File: config.mk
export PLATFORM = ihp-sg13g2
export DESIGN_NAME = imem_loader
export DESIGN_NICKNAME = d
export VERILOG_FILES = /design/src/rtl/imem_pkg.sv /design/src/rtl/imem_loader_byte_packer.sv /design/src/rtl/imem_loader.sv
export SDC_FILE = /design/constraint.sdc
export NUM_CORES = 1
export LEC_CHECK = 0
export BUFFER_PORTS_ARGS = -buffer_cell sg13g2_buf_4
export CAP_MARGIN = 20
export CORE_UTILIZATION = 40
export CTS_BUF_LIST = sg13g2_buf_16
export CTS_CLUSTER_SIZE = 7
export DETAILED_ROUTE_END_ITERATION = 8
export HOLD_SLACK_MARGIN = 0.15
export PLACE_DENSITY = 0.6
export SKIP_CTS_REPAIR_TIMING = 1
export SYNTH_ARGS = -nofsm -noshare
export SYNTH_HDL_FRONTEND = slang
export SYNTH_SLANG_ARGS = --single-unit
File: constraint.sdc
create_clock -name clk -period 1.5 [get_ports clk]
set_input_delay 0.375 -clock clk [delete_from_list [all_inputs] [get_ports clk]]
set_output_delay 0.375 -clock clk [all_outputs]
set_load 0.02 [all_outputs]
File: src/rtl/imem_pkg.sv
// Shared definitions for the instruction-memory loader and the imem read block.
package imem_pkg;

    typedef enum logic [1:0] {HDR, DATA, CSUM, DONE} ld_state_t;

    localparam int IMEM_ADDR_W = 10;
    localparam int IMEM_DEPTH  = 1024;

endpackage

File: src/rtl/imem_loader_byte_packer.sv
// Assembles little-endian 32-bit words from a byte stream; word/word_valid
// present the completed word combinationally in the cycle its 4th byte is consumed.
module byte_packer (
    input  logic        clk,
    input  logic        rst,
    input  logic        clear,
    input  logic [7:0]  byte_in,
    input  logic        byte_valid,
    output logic [31:0] word,
    output logic        word_valid
);

    logic [1:0]  byte_cnt_q, byte_cnt_d;
    logic [31:0] shift_q, shift_d;

    // Bytes enter at the top and shift down, so byte 0 ends up in bits [7:0].
    always_comb begin
        byte_cnt_d = byte_cnt_q;
        shift_d    = shift_q;
        if (clear) begin
            byte_cnt_d = 2'd0;
        end else if (byte_valid) begin
            byte_cnt_d = byte_cnt_q + 2'd1;
            shift_d    = {byte_in, shift_q[31:8]};
        end
    end

    assign word       = {byte_in, shift_q[31:8]};
    assign word_valid = byte_valid && !clear && (byte_cnt_q == 2'd3);

    always_ff @(posedge clk or negedge rst) begin
        if (!rst) begin
            byte_cnt_q <= 2'd0;
            shift_q    <= 32'd0;
        end else begin
            byte_cnt_q <= byte_cnt_d;
            shift_q    <= shift_d;
        end
    end

endmodule

File: src/rtl/imem_loader.sv
// Loads the program image from the UART byte stream into imem and holds the core
// in reset until complete. Optional trailing XOR checksum: IMEM_LOADER_CHECKSUM_EN.
module imem_loader
    import imem_pkg::*;
#(
    parameter int ADDR_W = IMEM_ADDR_W
) (
    input  logic              clk,
    input  logic              rst,
    input  logic [7:0]        rx_data,
    input  logic              rx_valid,
    output logic              rx_ready,
    input  logic              reload,
    output logic              we,
    output logic [ADDR_W-1:0] waddr,
    output logic [31:0]       wdata,
    output logic              core_hold,
    output logic              done,
    output logic              err
);

    localparam logic [32:0] DEPTH = 33'(1) << ADDR_W;

    ld_state_t         state_q, state_d;
    logic [31:0]       word_cnt_q, word_cnt_d;
    logic [31:0]       len_q, len_d;
    logic              we_q, we_d;
    logic [ADDR_W-1:0] waddr_q, waddr_d;
    logic [31:0]       wdata_q, wdata_d;
    logic              done_q, done_d;
    logic              err_q, err_d;
    logic              core_hold_q, core_hold_d;
`ifdef IMEM_LOADER_CHECKSUM_EN
    logic [7:0]        csum_q, csum_d;
`endif

    logic        consume;
    logic        packer_clear;
    logic [31:0] word;
    logic        word_valid;
    logic        in_range;

    assign rx_ready = (state_q != DONE);
    assign consume  = rx_valid && rx_ready;
    assign in_range = ({1'b0, word_cnt_q} < DEPTH);

    byte_packer u_packer (
        .clk        (clk),
        .rst        (rst),
        .clear      (packer_clear),
        .byte_in    (rx_data),
        .byte_valid (consume),
        .word       (word),
        .word_valid (word_valid)
    );

    always_comb begin
        state_d      = state_q;
        word_cnt_d   = word_cnt_q;
        len_d        = len_q;
        we_d         = 1'b0;
        waddr_d      = waddr_q;
        wdata_d      = wdata_q;
        done_d       = done_q;
        err_d        = err_q;
        core_hold_d  = core_hold_q;
        packer_clear = 1'b0;
`ifdef IMEM_LOADER_CHECKSUM_EN
        csum_d       = csum_q;
`endif
        case (state_q)
            HDR: begin
                if (word_valid) begin
                    len_d      = word;
                    word_cnt_d = 32'd0;
                    if (word == 32'd0) begin
`ifdef IMEM_LOADER_CHECKSUM_EN
                        state_d     = CSUM;
`else
                        state_d     = DONE;
                        done_d      = 1'b1;
                        core_hold_d = 1'b0;
`endif
                    end else begin
                        state_d = DATA;
                    end
                end
            end
            DATA: begin
`ifdef IMEM_LOADER_CHECKSUM_EN
                if (consume) begin
                    csum_d = csum_q ^ rx_data;
                end
`endif
                if (word_valid) begin
                    // Words beyond the memory are consumed but dropped; waddr holds.
                    if (in_range) begin
                        we_d    = 1'b1;
                        waddr_d = word_cnt_q[ADDR_W-1:0];
                        wdata_d = word;
                    end else begin
                        err_d = 1'b1;
                    end
                    word_cnt_d = word_cnt_q + 32'd1;
                    if (word_cnt_q == len_q - 32'd1) begin
`ifdef IMEM_LOADER_CHECKSUM_EN
                        state_d     = CSUM;
`else
                        state_d     = DONE;
                        done_d      = 1'b1;
                        core_hold_d = 1'b0;
`endif
                    end
                end
            end
`ifdef IMEM_LOADER_CHECKSUM_EN
            CSUM: begin
                if (consume) begin
                    if (rx_data != csum_q) begin
                        err_d = 1'b1;
                    end
                    state_d     = DONE;
                    done_d      = 1'b1;
                    core_hold_d = 1'b0;
                end
            end
`endif
            DONE: begin
                if (reload) begin
                    state_d      = HDR;
                    word_cnt_d   = 32'd0;
                    len_d        = 32'd0;
                    done_d       = 1'b0;
                    err_d        = 1'b0;
                    core_hold_d  = 1'b1;
                    packer_clear = 1'b1;
`ifdef IMEM_LOADER_CHECKSUM_EN
                    csum_d       = 8'd0;
`endif
                end
            end
            default: begin
                state_d = HDR;
            end
        endcase
    end

    always_ff @(posedge clk or negedge rst) begin
        if (!rst) begin
            state_q     <= HDR;
            word_cnt_q  <= 32'd0;
            len_q       <= 32'd0;
            we_q        <= 1'b0;
            waddr_q     <= '0;
            wdata_q     <= 32'd0;
            done_q      <= 1'b0;
            err_q       <= 1'b0;
            core_hold_q <= 1'b1;
`ifdef IMEM_LOADER_CHECKSUM_EN
            csum_q      <= 8'd0;
`endif
        end else begin
            state_q     <= state_d;
            word_cnt_q  <= word_cnt_d;
            len_q       <= len_d;
            we_q        <= we_d;
            waddr_q     <= waddr_d;
            wdata_q     <= wdata_d;
            done_q      <= done_d;
            err_q       <= err_d;
            core_hold_q <= core_hold_d;
`ifdef IMEM_LOADER_CHECKSUM_EN
            csum_q      <= csum_d;
`endif
        end
    end

    assign we        = we_q;
    assign waddr     = waddr_q;
    assign wdata     = wdata_q;
    assign done      = done_q;
    assign err       = err_q;
    assign core_hold = core_hold_q;

endmodule

== Word level (Yosys, flattened, before mapping) ==
Cells that the tools add are included.
Word-level totals
  bits in registers: 146
  input port bits: 12
  output and inout port bits: 47
  word-level logic and storage cells: 78
Operators by class
  add/sub/neg operators: 3
  $lt $le $gt $ge: 1
  equal/unequal tests: 11
  multiplexer cells: 34
  bitwise gates (word level): 1
  reductions and logical operators: 17
Operators by type and width (count)
  $mux 32: 4
  $pmux 32 s3: 1
  $pmux 32 s2: 1
  $add 32x1->32 const B: 1
  $eq 32x32->1: 1
  $logic_not 32->1: 1
  $lt 32x11->1 const B: 1
  $sub 32x1->32 const B: 1
  $mux 1: 17
  $mux 2: 7
  $reduce_and 4->1: 3
  $ne 2x2->1 const B: 5
  $pmux 1 s3: 2
  $pmux 2 s3: 1
  $reduce_and 3->1: 2
  $reduce_and 6->1: 1
  $reduce_bool 2->1: 3
  $eq 2x2->1 const B: 2
  $ne 2x1->1 const B: 2
  $logic_and 1x1->1: 3
  $reduce_bool 3->1: 1
  $add 2x1->2 const B: 1
  $eq 2x1->1 const B: 1
  $logic_not 2->1: 1
  4 further kinds: 4

== Longest topological paths before layout ==
Gate-level depths: netlist (run 1).
  depth after elaboration: 7
  mapped depth: 11
  gate-level depth less buffers: 7

== Cells and area by module ==
Synthesis (run 1) repeated with hierarchy kept, for this count alone.
Unflattened totals
  cells, all modules: 772
  area total of the unflattened synthesis: 13509.8 um^2
Modules (own cells, without submodules)
  imem_loader: instances 1, cells each 703, area an instance 11530.3 um^2, seq. area each 5486.7 um^2
  byte_packer: instances 1, cells each 69, area an instance 1979.5 um^2, seq. area each 1273.7 um^2

== Worst setup path before layout (run 1) ==
No wires, ideal clock.
  path kind: reg-to-reg
  from: register len_q[11]
  to: register core_hold_q, in the netlist core_hold
  library setup time: 0.130 ns
  arrival time: 1.518 ns
  required time: 1.370 ns
  setup slack: -0.148 ns
  cell stages (with the launch flop): 9
  path buffers: 1
  clock period less this slack: 1.648 ns
  cell sequence: dfrbpq_1 > buf_16 > nor4_2 > nand4_1 > nor3_2 > a21oi_1 > or4_1 > or4_1 > o21ai_1
On the way
  cells in the longest elaborated chain, start to end: 4
Ends and longest elaborated chain
  start: declaration: line imem_loader.sv:26  | logic [31:0] len_q, len_d;
  start signal: assignment: line imem_loader.sv:165  | len_q <= len_d;
  $sub 32x1->32: line imem_loader.sv:105  | if (word_cnt_q == len_q - 32'd1) begin
  $eq 32x32->1: line imem_loader.sv:105
  $ne 2x2->1 (no source line)
  $reduce_and 6->1 (no source line)
  end signal: assignment: line imem_loader.sv:171  | core_hold_q <= core_hold_d;
  end: declaration: line imem_loader.sv:32  | logic core_hold_q, core_hold_d;
No other way between the ends.
A chain may end at the register's enable or synchronous reset.

== Final worst setup path (run 1) ==
  from: register len_q[0]
  to: register core_hold_q, in the netlist core_hold
The elaborated chain is that of the path after synthesis.

==> out/results.txt, run 1 <==
Longest Clk Path Bufs = 3
Critical Path AT = 1.83 ns
Setup CP Type = flip-flop to flip-flop
Final Routed Wirelength = 28060 um
gpl congestion = 0.5326
FF-to-FF Start = len_q[0]
Slew @ Worst Pin = 0.2624 ns
outcome = finished, violations left
Tapcells = 0
max-fanout violation count = 1
WL Metal2 = 14560 um
vias in the first global route = 6517
HPWL after DPL = 21600 um
PwrDens = 977.5 mW/mm^2
Max H-tree Level = 5
DRT iter0 DRCs = 315
failing checks = fanout limit, setup timing
largest net degree at the start of global routing = 17
CP peak stage delay = 0.27 ns
wire per inst = 27.67 um
die area = 0.04685 sq mm
Total Power = 17.33 mW
min Tclk post-route = 1.687 ns
CP cell instances = nor4_2 > buf_1 > nand4_1 > buf_4 > nor4_2 > a22oi_1 > or4_1 > or4_1 > o21ai_1
setup TNS = -0.5152 ns
core footprint = 0.03215 sq mm
final setup margin = -0.1869 ns
critical path launch point type = flip-flop
Final nets = 1018
Yosys warnings = 1
Yosys reg bits = 138
Crit. End Element = flip-flop
VDD IR max = 24110 uV
Worst-Skew Late Latency = 0.29 ns
Via-to-Cell Ratio = 6.121
first drt pass iteration count = 4
max-slew violations = 0
Max FO, Critical Path = 4
Avg Cell Area, Syn = 17.77 sq um
Initial Util = 40.96%
Slew HR = 89.53%
commonest cells in the netlist = dfrbpq_1, o21ai_1, mux2_1
Die W = 216.4 um
Post-Syn Area = 0.01317 sq mm
P&R area growth vs syn = 34.61%
RSZ-0062 raised after global routing = yes
Clock Skew = 0.01339 ns
final setup vio count = 3
Max-cap violations = 0
library cells used by synthesis = 36
FMAX = 0.5928 GHz
Metal3 wire len = 12650 um
Area contributors post-synth = dfrbpq_1, mux2_1, o21ai_1, nand3_1, buf_1
endpoints failing hold = 0
Post-DRT Antenna Nets = 0
Crit path buffers/inverters = 2
Worst Path Required = 1.65 ns
initial antenna violation count = 0
R2R depth = 9
count leader, synth = dfrbpq_1
Clock Sinks = 138
fraction of layout cells with a size suffix above 1 = 18.84%
# rows = 47
Reg-to-Reg End = core_hold
Die H = 216.4 um
Metal4 WL = 829 um
Num CTS Buffers = 49
cell leakage power = 1054 nW
CP top delay family = simple AND/OR/NAND/NOR gates
routed vias = 6207
diodes inserted = 0
Post-Synthesis Cells = 741
Clk pin slew, worst setup/hold paths = 0.02 ns
first-pass GRT wire length = 44180 um
sequential fraction of the synthesis area = 51.34%
Reg2Reg Setup Slack = -0.19 ns
ys flop type = dfrbpq_1
Ports = 59
WHS = 0.3122 ns
CTS tree = built
Syn Nets = 753
gr ovfl total = 0
dpl ws = -0.2801 ns
GR Util All Layers = 8.016%
area share of the largest cell type after synthesis = 51.34%
Yosys top cell by area = dfrbpq_1
root buffer cell = buf_16
Hold Path Class = input pin to async pin
Tcrit/Tclk final = 112.5%
CP max stage cell = nor4_2
# port buffers = 58
detailed-route DRC error count = 0
## cell type report
cell class	count	area [sq um]
multi-input cells	485	5666
inverters	49	266.7
clock buffers	49	2223
repair buffers	283	2749
flip-flops and latches	138	6768
clock inverters	10	54.43
fillers	1685	14420
## per-stage QoR
| stage | std cells | utilization [%] | cell area, sq um |
|---|---|---|---|
| 2_1_floorplan | 741 | - | 13210 |
| 3_3_place_gp | 943 | 47.35 | 15220 |
| 3_5_place_dp | 943 | 47.35 | 15220 |
| 4_1_cts | 1002 | 54.43 | 17500 |
| 5_1_grt | 1014 | 55.14 | 17730 |
| 6_report | 1014 | 55.14 | 17730 |
## sequential cells by signal (all words and copies together) (netlist names), 2 cells and up
signal / count
len_q: 32
waddr: 10
u_packer.byte_cnt_q: 2
wdata: 32
u_packer.shift_q: 24
word_cnt_q: 32
state_q: 2
## where the power goes
group          switching (mW)  internal (mW)  total, mW
Clock                    1.61           4.74       6.36
Combinational            1.98           1.91       3.88
Sequential              0.520           6.57       7.09
## worst reg2reg max path, stage delays in order, from the launching register on
cell and delay (ns):
dfrbpq_1 0.20, nor4_2 0.27, buf_1 0.13, nand4_1 0.10, buf_4 0.12, nor4_2 0.13
a22oi_1 0.08, or4_1 0.19, or4_1 0.24, o21ai_1 0.11
## cells by family (layout without fill, tap and decap cells)
logic type | count (synthesis) | in the layout | synth area share, %
DFF | 138 | 138 | 51.34
xor gates and xnor gates | 45 | 45 | 4.960
buffers and inverters | 118 | 391 | 6.490
AOI/OAI and AO/OA | 107 | 107 | 7.631
and+or+nand+nor | 258 | 258 | 19.08
muxes | 75 | 75 | 10.50
## cell usage in the layout (no fill, tap or decap), drive strengths merged
master  netlist  final
a21o          5      5
a21oi        17     17
a221oi        1      1
a22oi         6      6
and2         10     10
and3          5      5
and4          4      4
buf          69    332
dfrbpq      138    138
inv          49     59
mux2         74     74
mux4          1      1
nand2        36     36
nand2b        3      3
nand3        55     55
nand3b        4      4
nand4        23     23
nor2         39     39
nor2b         4      4
nor3         16     16
nor4         38     38
o21ai        78     78
or2           7      7
or3           6      6
or4           8      8
xnor2        24     24
xor2         21     21
## worst max path at each step
stage | startpoint | to | cells past startpoint
after global routing | len_q[1] | core_hold | 9
final | len_q[0] | core_hold | 9
after global placement | rx_data[5] | state_q[1] | 8
after CTS | len_q[1] | core_hold | 9
after detailed placement | rx_data[5] | core_hold | 8
after floorplan | len_q[1] | core_hold | 9
## routing by layer
layer	share of wire, %	global-route usage, %
Metal2	52	19.46
Metal3	45	13.16
Metal4	3.0	0.1120
Metal5	0.071	0
No activity file was read; power rests on OpenSTA's default activity.
==> inputs of run 2 (changes only) <==
Settings changed: CELL_PAD_IN_SITES_DETAIL_PLACEMENT set to 0, CELL_PAD_IN_SITES_GLOBAL_PLACEMENT set to 1, PLACE_DENSITY 0.6 to 0.71.
==> run 2 against run 1 <==
The run still ends with fanout limit, setup timing unresolved. Largest power group unchanged. Total power rose by 0.11%. Flip-flop and latch count did not move. First-iteration DRC count fell by 9.2%. Register-to-register slack improved by 0.04 ns. Combinational power barely moved.
==> out/results.txt, run 2 (synthesis results as in run 1) <==
die area = 0.04685 sq mm (unchanged)
Metal4 WL = 1410 um (+70%)
critical path launch point type = flip-flop
WL Metal2 = 14840 um (+1.9%)
Critical Path AT = 1.80 ns (-0.03 ns)
Max-cap violations = 0 (unchanged)
first-pass GRT wire length = 45170 um (+2.2%)
PwrDens = 970.0 mW/mm^2 (-0.76%)
Slew HR = 89.23% (-0.30 points)
R2R depth = 9 (unchanged)
WHS = 0.3127 ns (+0.0005270 ns)
endpoints failing hold = 0 (unchanged)
# rows = 47 (unchanged)
largest net degree at the start of global routing = 17 (unchanged)
FMAX = 0.6066 GHz (+2.3%)
Die W = 216.4 um (unchanged)
Max H-tree Level = 5 (unchanged)
Crit. End Element = flip-flop
worst hold stages = 4
Max FO, Critical Path = 7 (+3)
final setup vio count = 4 (+1)
Slew @ Worst Pin = 0.2699 ns (+0.007521 ns)
Clock Skew = 0.01458 ns (+0.001186 ns)
wire per inst = 28.55 um (+3.2%)
routed vias = 6384 (+2.9%)
HPWL after DPL = 22320 um (+3.3%)
P&R area growth vs syn = 35.79%
placed inst area = 0.01525 sq mm (+0.16%)
post-layout util = 55.62% (+0.49 points)
Metal3 wire len = 13110 um (+3.6%)
root buffer cell = buf_16
failing checks = fanout limit, setup timing
Clock Sinks = 138 (unchanged)
Clk pwr share = 36.8% (about the same)
Worst Path Required = 1.65 ns (about the same)
gpl congestion = 0.5264 (-1.2%)
RSZ-0062 raised after global routing = yes
CP max stage cell = or4_1
switching share of power = 23.74% (+0.025 points)
min Tclk post-route = 1.649 ns (-0.03838 ns)
Filler cells = 1690 (+0.30%)
Tapcells = 0 (unchanged)
Die H = 216.4 um (unchanged)
vias in the first global route = 6588 (+1.1%)
Via-to-Cell Ratio = 6.210 (+1.5%)
CTS tree = built
Final nets = 1032 (+1.4%)
total internal power = 13.23 mW (about the same)
CP peak stage delay = 0.24 ns (-0.03 ns)
Post-DRT Antenna Nets = 0 (unchanged)
core footprint = 0.03215 sq mm (unchanged)
CP cell instances = nor4_2 > nand4_1 > buf_8 > buf_8 > nor4_2 > mux2_1 > a22oi_1 > or4_1 > o21ai_1
max-fanout violation count = 1 (unchanged)
DRT iter0 DRCs = 286 (-9.2%)
Ports = 59 (unchanged)
dpl ws = -0.3046 ns (-0.02447 ns)
first drt pass iteration count = 6 (+2)
Net Sw Power = 4.119 mW (+0.22%)
# port buffers = 58 (unchanged)
Num CTS Buffers = 49 (unchanged)
Worst-Skew Late Latency = 0.29 ns (about the same)
max-slew violations = 0 (unchanged)
Longest Clk Path Bufs = 3 (unchanged)
commonest non-fill, non-tap cell in the layout = buf_1
GR Util All Layers = 8.253% (+0.24 points)
outcome = finished, violations left
detailed-route DRC error count = 0 (unchanged)
Clk pin slew, worst setup/hold paths = 0.02 ns (about the same)
Hold Path Class = input pin to flip-flop
VDD IR max = 18380 uV (-24%)
Final Routed Wirelength = 29350 um (+4.6%)
initial antenna violation count = 0 (unchanged)
Comb power frac = 22.5% (about the same)
Flop pwr share = 40.7% (-0.2 points)
Tcrit/Tclk final = 109.9% (-2.6 points)
Setup CP Type = flip-flop to flip-flop
diodes inserted = 0 (unchanged)
cell leakage power = 1043 nW (-1.1%)
Final Cell Area = 0.01788 sq mm (+0.88%)
gr ovfl total = 0 (unchanged)
final setup margin = -0.1485 ns (+0.03838 ns)
most frequent cells in the layout = buf_1, dfrbpq_1, o21ai_1
Initial Util = 40.96% (unchanged)
fraction of layout cells with a size suffix above 1 = 19.55% (+0.72 points)
==> run 2: layer usage <==
layer	vias to the layer above	global-route usage [%]	part of all wire, %
Metal1	3281	-	-
Metal2	2919	19.96	51
Metal3	184	13.47	45
Metal4	0	0.2893	4.8
Metal5	-	0	0
==> run 2: cell type report <==
cell class	count	area, sq um	share of cell area (%)
inverter	49	266.7	1.491
sequential	138	6770	37.86
clock inverter	10	54.43	0.3044
timing repair buffer	297	2883	16.12
clock buffer	49	2223	12.43
multi-input combinational	485	5686	31.80
==> run 2: per-stage QoR <==
stage               std cells  power (mW)  TNS (ns)
floorplan                 741       9.320   -0.1188
global placement          947       10.81    -1.246
detailed placement        948       10.92    -1.689
CTS                      1007       17.35    -1.524
global route             1028       18.06    -2.048
finish                   1028       17.35   -0.4405
==> run 2: worst paths after layout <==
kind / from / to / slack (ns)
hold reg to reg: waddr[2] / waddr[2] / 0.31
hold / removal: reload / u_packer.byte_cnt_q[1] / 0.31
setup reg to reg: len_q[2] / core_hold / -0.15
setup / recovery: len_q[2] / core_hold / -0.15
max in group asynchronous: rst / word_cnt_q[6] / 0.61
min in group asynchronous: rst / wdata[25] / 0.33
==> run 2: worst max-delay path, delay by kind of cell, from the launching register on <==
| family | cells | cell delay (ns) |
|---|---|---|
| AO/OA/AOI/OAI | 2 | 0.18 |
| buffers and inverters | 2 | 0.21 |
| flip-flops | 1 | 0.19 |
| multiplexers | 1 | 0.14 |
| AND/OR/NAND/NOR | 4 | 0.77 |
==> run 2: power groups by stage <==
stage | sequential [mW] | combinational (mW) | clock (mW)
final | 7.06 | 3.91 | 6.38
after global routing | 7.16 | 4.28 | 6.62
after detailed placement | 7.08 | 3.84 | 0
after floorplan | 7.28 | 2.04 | 0
after CTS | 7.06 | 3.86 | 6.42
after global placement | 7.05 | 3.76 | 0
==> inputs of run 3 (changes only) <==
Settings changed: SYNTH_HIERARCHICAL set to 1.
==> run 3 against run 2 <==
The flow still finishes with violations (fanout limit, setup timing). Hold slack barely moved. Critical path depth up 1. Register-to-register slack lost 0.13 ns. Via count grew 4.0%. Cell count rose by 5.7%. Setup slack got worse by 0.13 ns. Non-clock buffer count up 40. Flip-flop and latch count unchanged. Cell area is 3.6% higher. Synthesized cell count grew 4.2%. First-iteration DRC count increased by 9.8%. Utilization is essentially flat.
==> out/results.txt, run 3 <==
Comb power frac = 23.0% (+0.5 points)
placed instance count = 1000 (+5.5%)
min Tclk post-route = 1.777 ns (+0.1284 ns)
die area = 0.04786 sq mm (+2.2%)
WHS = 0.3123 ns (-0.0004720 ns)
Initial Util = 40.61% (-0.35 points)
Setup CP Type = flip-flop to flip-flop
area of the multi-input gates = 0.006017 sq mm (+5.8%)
Clk pwr share = 39.8% (+3.0 points)
endpoints failing hold = 0 (unchanged)
outcome = finished, violations left
gpl congestion = 0.5413 (+2.8%)
most frequent cells in the layout = buf_1, dfrbpq_1, nand2_1
final setup margin = -0.2769 ns (-0.1284 ns)
Max-cap violations = 0 (unchanged)
root buffer cell = buf_16
Post-Syn Area = 0.01351 sq mm (+2.6%)
max-slew violations = 0 (unchanged)
Total Power = 16.01 mW (-7.7%)
Crit path buffers/inverters = 3 (+1)
top sig layer = Metal5
Post-DRT Antenna Nets = 0 (unchanged)
area share of the largest cell type after synthesis = 50.04% (-1.3 points)
CP max stage cell = or4_1
DRT iter0 DRCs = 314 (+9.8%)
CP cell instances = buf_1 > or4_1 > nor4_2 > buf_8 > nand4_1 > nand3b_1 > nand3b_1 > or4_1 > buf_2 > o21ai_1
PwrDens = 864.5 mW/mm^2 (-11%)
fraction of layout cells with a size suffix above 1 = 20.15% (+0.59 points)
CP top delay family = simple AND/OR/NAND/NOR gates
max-fanout violation count = 1 (unchanged)
commonest non-fill, non-tap cell in the layout = buf_1
Clock Skew = 0.006382 ns (-0.008197 ns)
Reg area = 0.006777 sq mm (+0.11%)
first drt pass iteration count = 4 (-2)
Slew @ Worst Pin = 0.3624 ns (+0.09248 ns)
sequential fraction of the synthesis area = 50.04% (-1.3 points)
Metal4 WL = 1062 um (-25%)
first-pass GRT wire length = 47170 um (+4.4%)
Avg Cell Area, Syn = 17.50 sq um (-1.5%)
WL Metal2 = 16440 um (+11%)
switching share of power = 24.08% (+0.34 points)
Slew HR = 85.55% (-3.7 points)
Die W = 218.8 um (+1.1%)
fin cells = 1087 (+5.7%)
Final nets = 1091 (+5.7%)
critical path launch point type = flip-flop
Clk pin slew, worst setup/hold paths = 0.02 ns (about the same)
HPWL after DPL = 24230 um (+8.6%)
library cells used by synthesis = 34 (-5.6%)
GR Util All Layers = 8.566% (+0.31 points)
# port buffers = 58 (unchanged)
Clock Sinks = 138 (unchanged)
Yosys warnings = 4 (+3)
Crit. End Element = flip-flop
Tcrit/Tclk final = 118.5% (+8.6 points)
placed inst area = 0.01581 sq mm (+3.7%)
count leader, synth = dfrbpq_1
Die H = 218.8 um (+1.1%)
Max H-tree Level = 5 (unchanged)
Via-to-Cell Ratio = 6.108 (-1.7%)
failing checks = fanout limit, setup timing
Net Sw Power = 3.856 mW (-6.4%)
P&R area growth vs syn = 37.09%
Hold Path Class = input pin to async pin
wire per inst = 28.48 um (-0.27%)
Num CTS Buffers = 49 (unchanged)
Syn Nets = 784 (+4.1%)
Worst Path Required = 1.66 ns (about the same)
# rows = 48 (+2.1%)
Max FO, Critical Path = 7 (unchanged)
largest net degree at the start of global routing = 17 (unchanged)
Final Cell Area = 0.01852 sq mm (+3.6%)
Worst-Skew Late Latency = 0.29 ns (about the same)
core footprint = 0.03327 sq mm (+3.5%)
VDD IR max = 25390 uV (+38%)
RSZ-0062 raised after global routing = yes
vias in the first global route = 6757 (+2.6%)
Longest Clk Path Bufs = 3 (unchanged)
Filler cells = 1717 (+1.6%)
commonest cells in the netlist = dfrbpq_1, nand2_1, o21ai_1
diodes inserted = 0 (unchanged)
initial antenna violation count = 0 (unchanged)
Yosys top cell by area = dfrbpq_1
Metal3 wire len = 13450 um (+2.6%)
Flop pwr share = 37.2% (-3.5 points)
Area contributors post-synth = dfrbpq_1, mux2_1, o21ai_1, nand2_1, buf_1
post-layout util = 55.67% (about the same)
FMAX = 0.5628 GHz (-7.2%)
Ports = 59 (unchanged)
routed vias = 6639 (+4.0%)
CTS tree = built
cell leakage power = 1088 nW (+4.4%)
Tapcells = 0 (unchanged)
Critical Path AT = 1.93 ns (+0.13 ns)
CP peak stage delay = 0.29 ns (+0.05 ns)
total internal power = 12.15 mW (-8.1%)
detailed-route DRC error count = 0 (unchanged)
Post-Synthesis Cells = 772 (+4.2%)
Final Routed Wirelength = 30960 um (+5.5%)
gr ovfl total = 0 (unchanged)
Yosys reg bits = 138 (unchanged)
final setup vio count = 15 (+11)
ys flop type = dfrbpq_1
## run 3: cell types whose count changed in the layout (fill, tap and decap cells not counted), sizes merged, moves of 5 or more
cell / previous run / this run
xor2: 21 / 11
a21oi: 17 / 24
nand2: 36 / 94
nor2b: 4 / 9
buf: 346 / 386
nor2: 39 / 27
nand3: 55 / 24
inv: 59 / 33
o21ai: 78 / 90
nor3: 16 / 22
## run 3: cells by family (layout without fill, tap and decap cells)
kind of cell,after synthesis,in the layout,share of synthesized area [%]
AND/OR/NAND/NOR,293,293,20.75
flip-flops,138,138,50.04
AO/OA/AOI/OAI,129,129,9.051
buffers and inverters,104,419,6.500
multiplexers,74,74,10.01
XOR/XNOR,34,34,3.653
## run 3: layout make-up
class                      instances  area share, %
clock buffer                      49          12.00
clock inverter                    10         0.2939
inverter                          23         0.7543
multi-input combinational        530          32.48
sequential                       138          36.59
timing repair buffer             337          17.88
## run 3: per-layer routing
layer | track usage, % | vias to the layer above
Metal5 | 0 | -
Metal4 | 0.009197 | 2
Metal3 | 13.50 | 190
Metal2 | 21.59 | 2992
Metal1 | - | 3455
## run 3: through the flow
stage               worst slack (ns)  setup TNS (ns)
finish                       -0.2769         -0.9342
global route                 -0.3470          -6.293
CTS                          -0.2879          -4.637
detailed placement           -0.3063          -13.84
global placement             -0.2982          -10.15
floorplan                    -0.3083          -15.71
## run 3: final timing paths
check                         start    endpoint  slack (ns)  cells after the start
max in group asynchronous       rst   wdata[26]        0.71                      3
hold reg to reg            wdata[1]    wdata[1]        0.32                      1
hold / removal                  rst    wdata[9]        0.31                      1
setup / recovery           len_q[0]  state_q[1]       -0.28                     10
min in group clk           wdata[1]    wdata[1]        0.32                      1
setup reg to reg           len_q[0]  state_q[1]       -0.28                     10
## run 3: power groups by stage
stage               combinational (mW)  clock (mW)  sequential [mW]
detailed placement                3.42           0             5.99
global route                      4.01        6.60             6.01
floorplan                         2.10           0             5.95
CTS                               3.44        6.41             5.96
finish                            3.68        6.37             5.96
global placement                  3.30           0             5.97
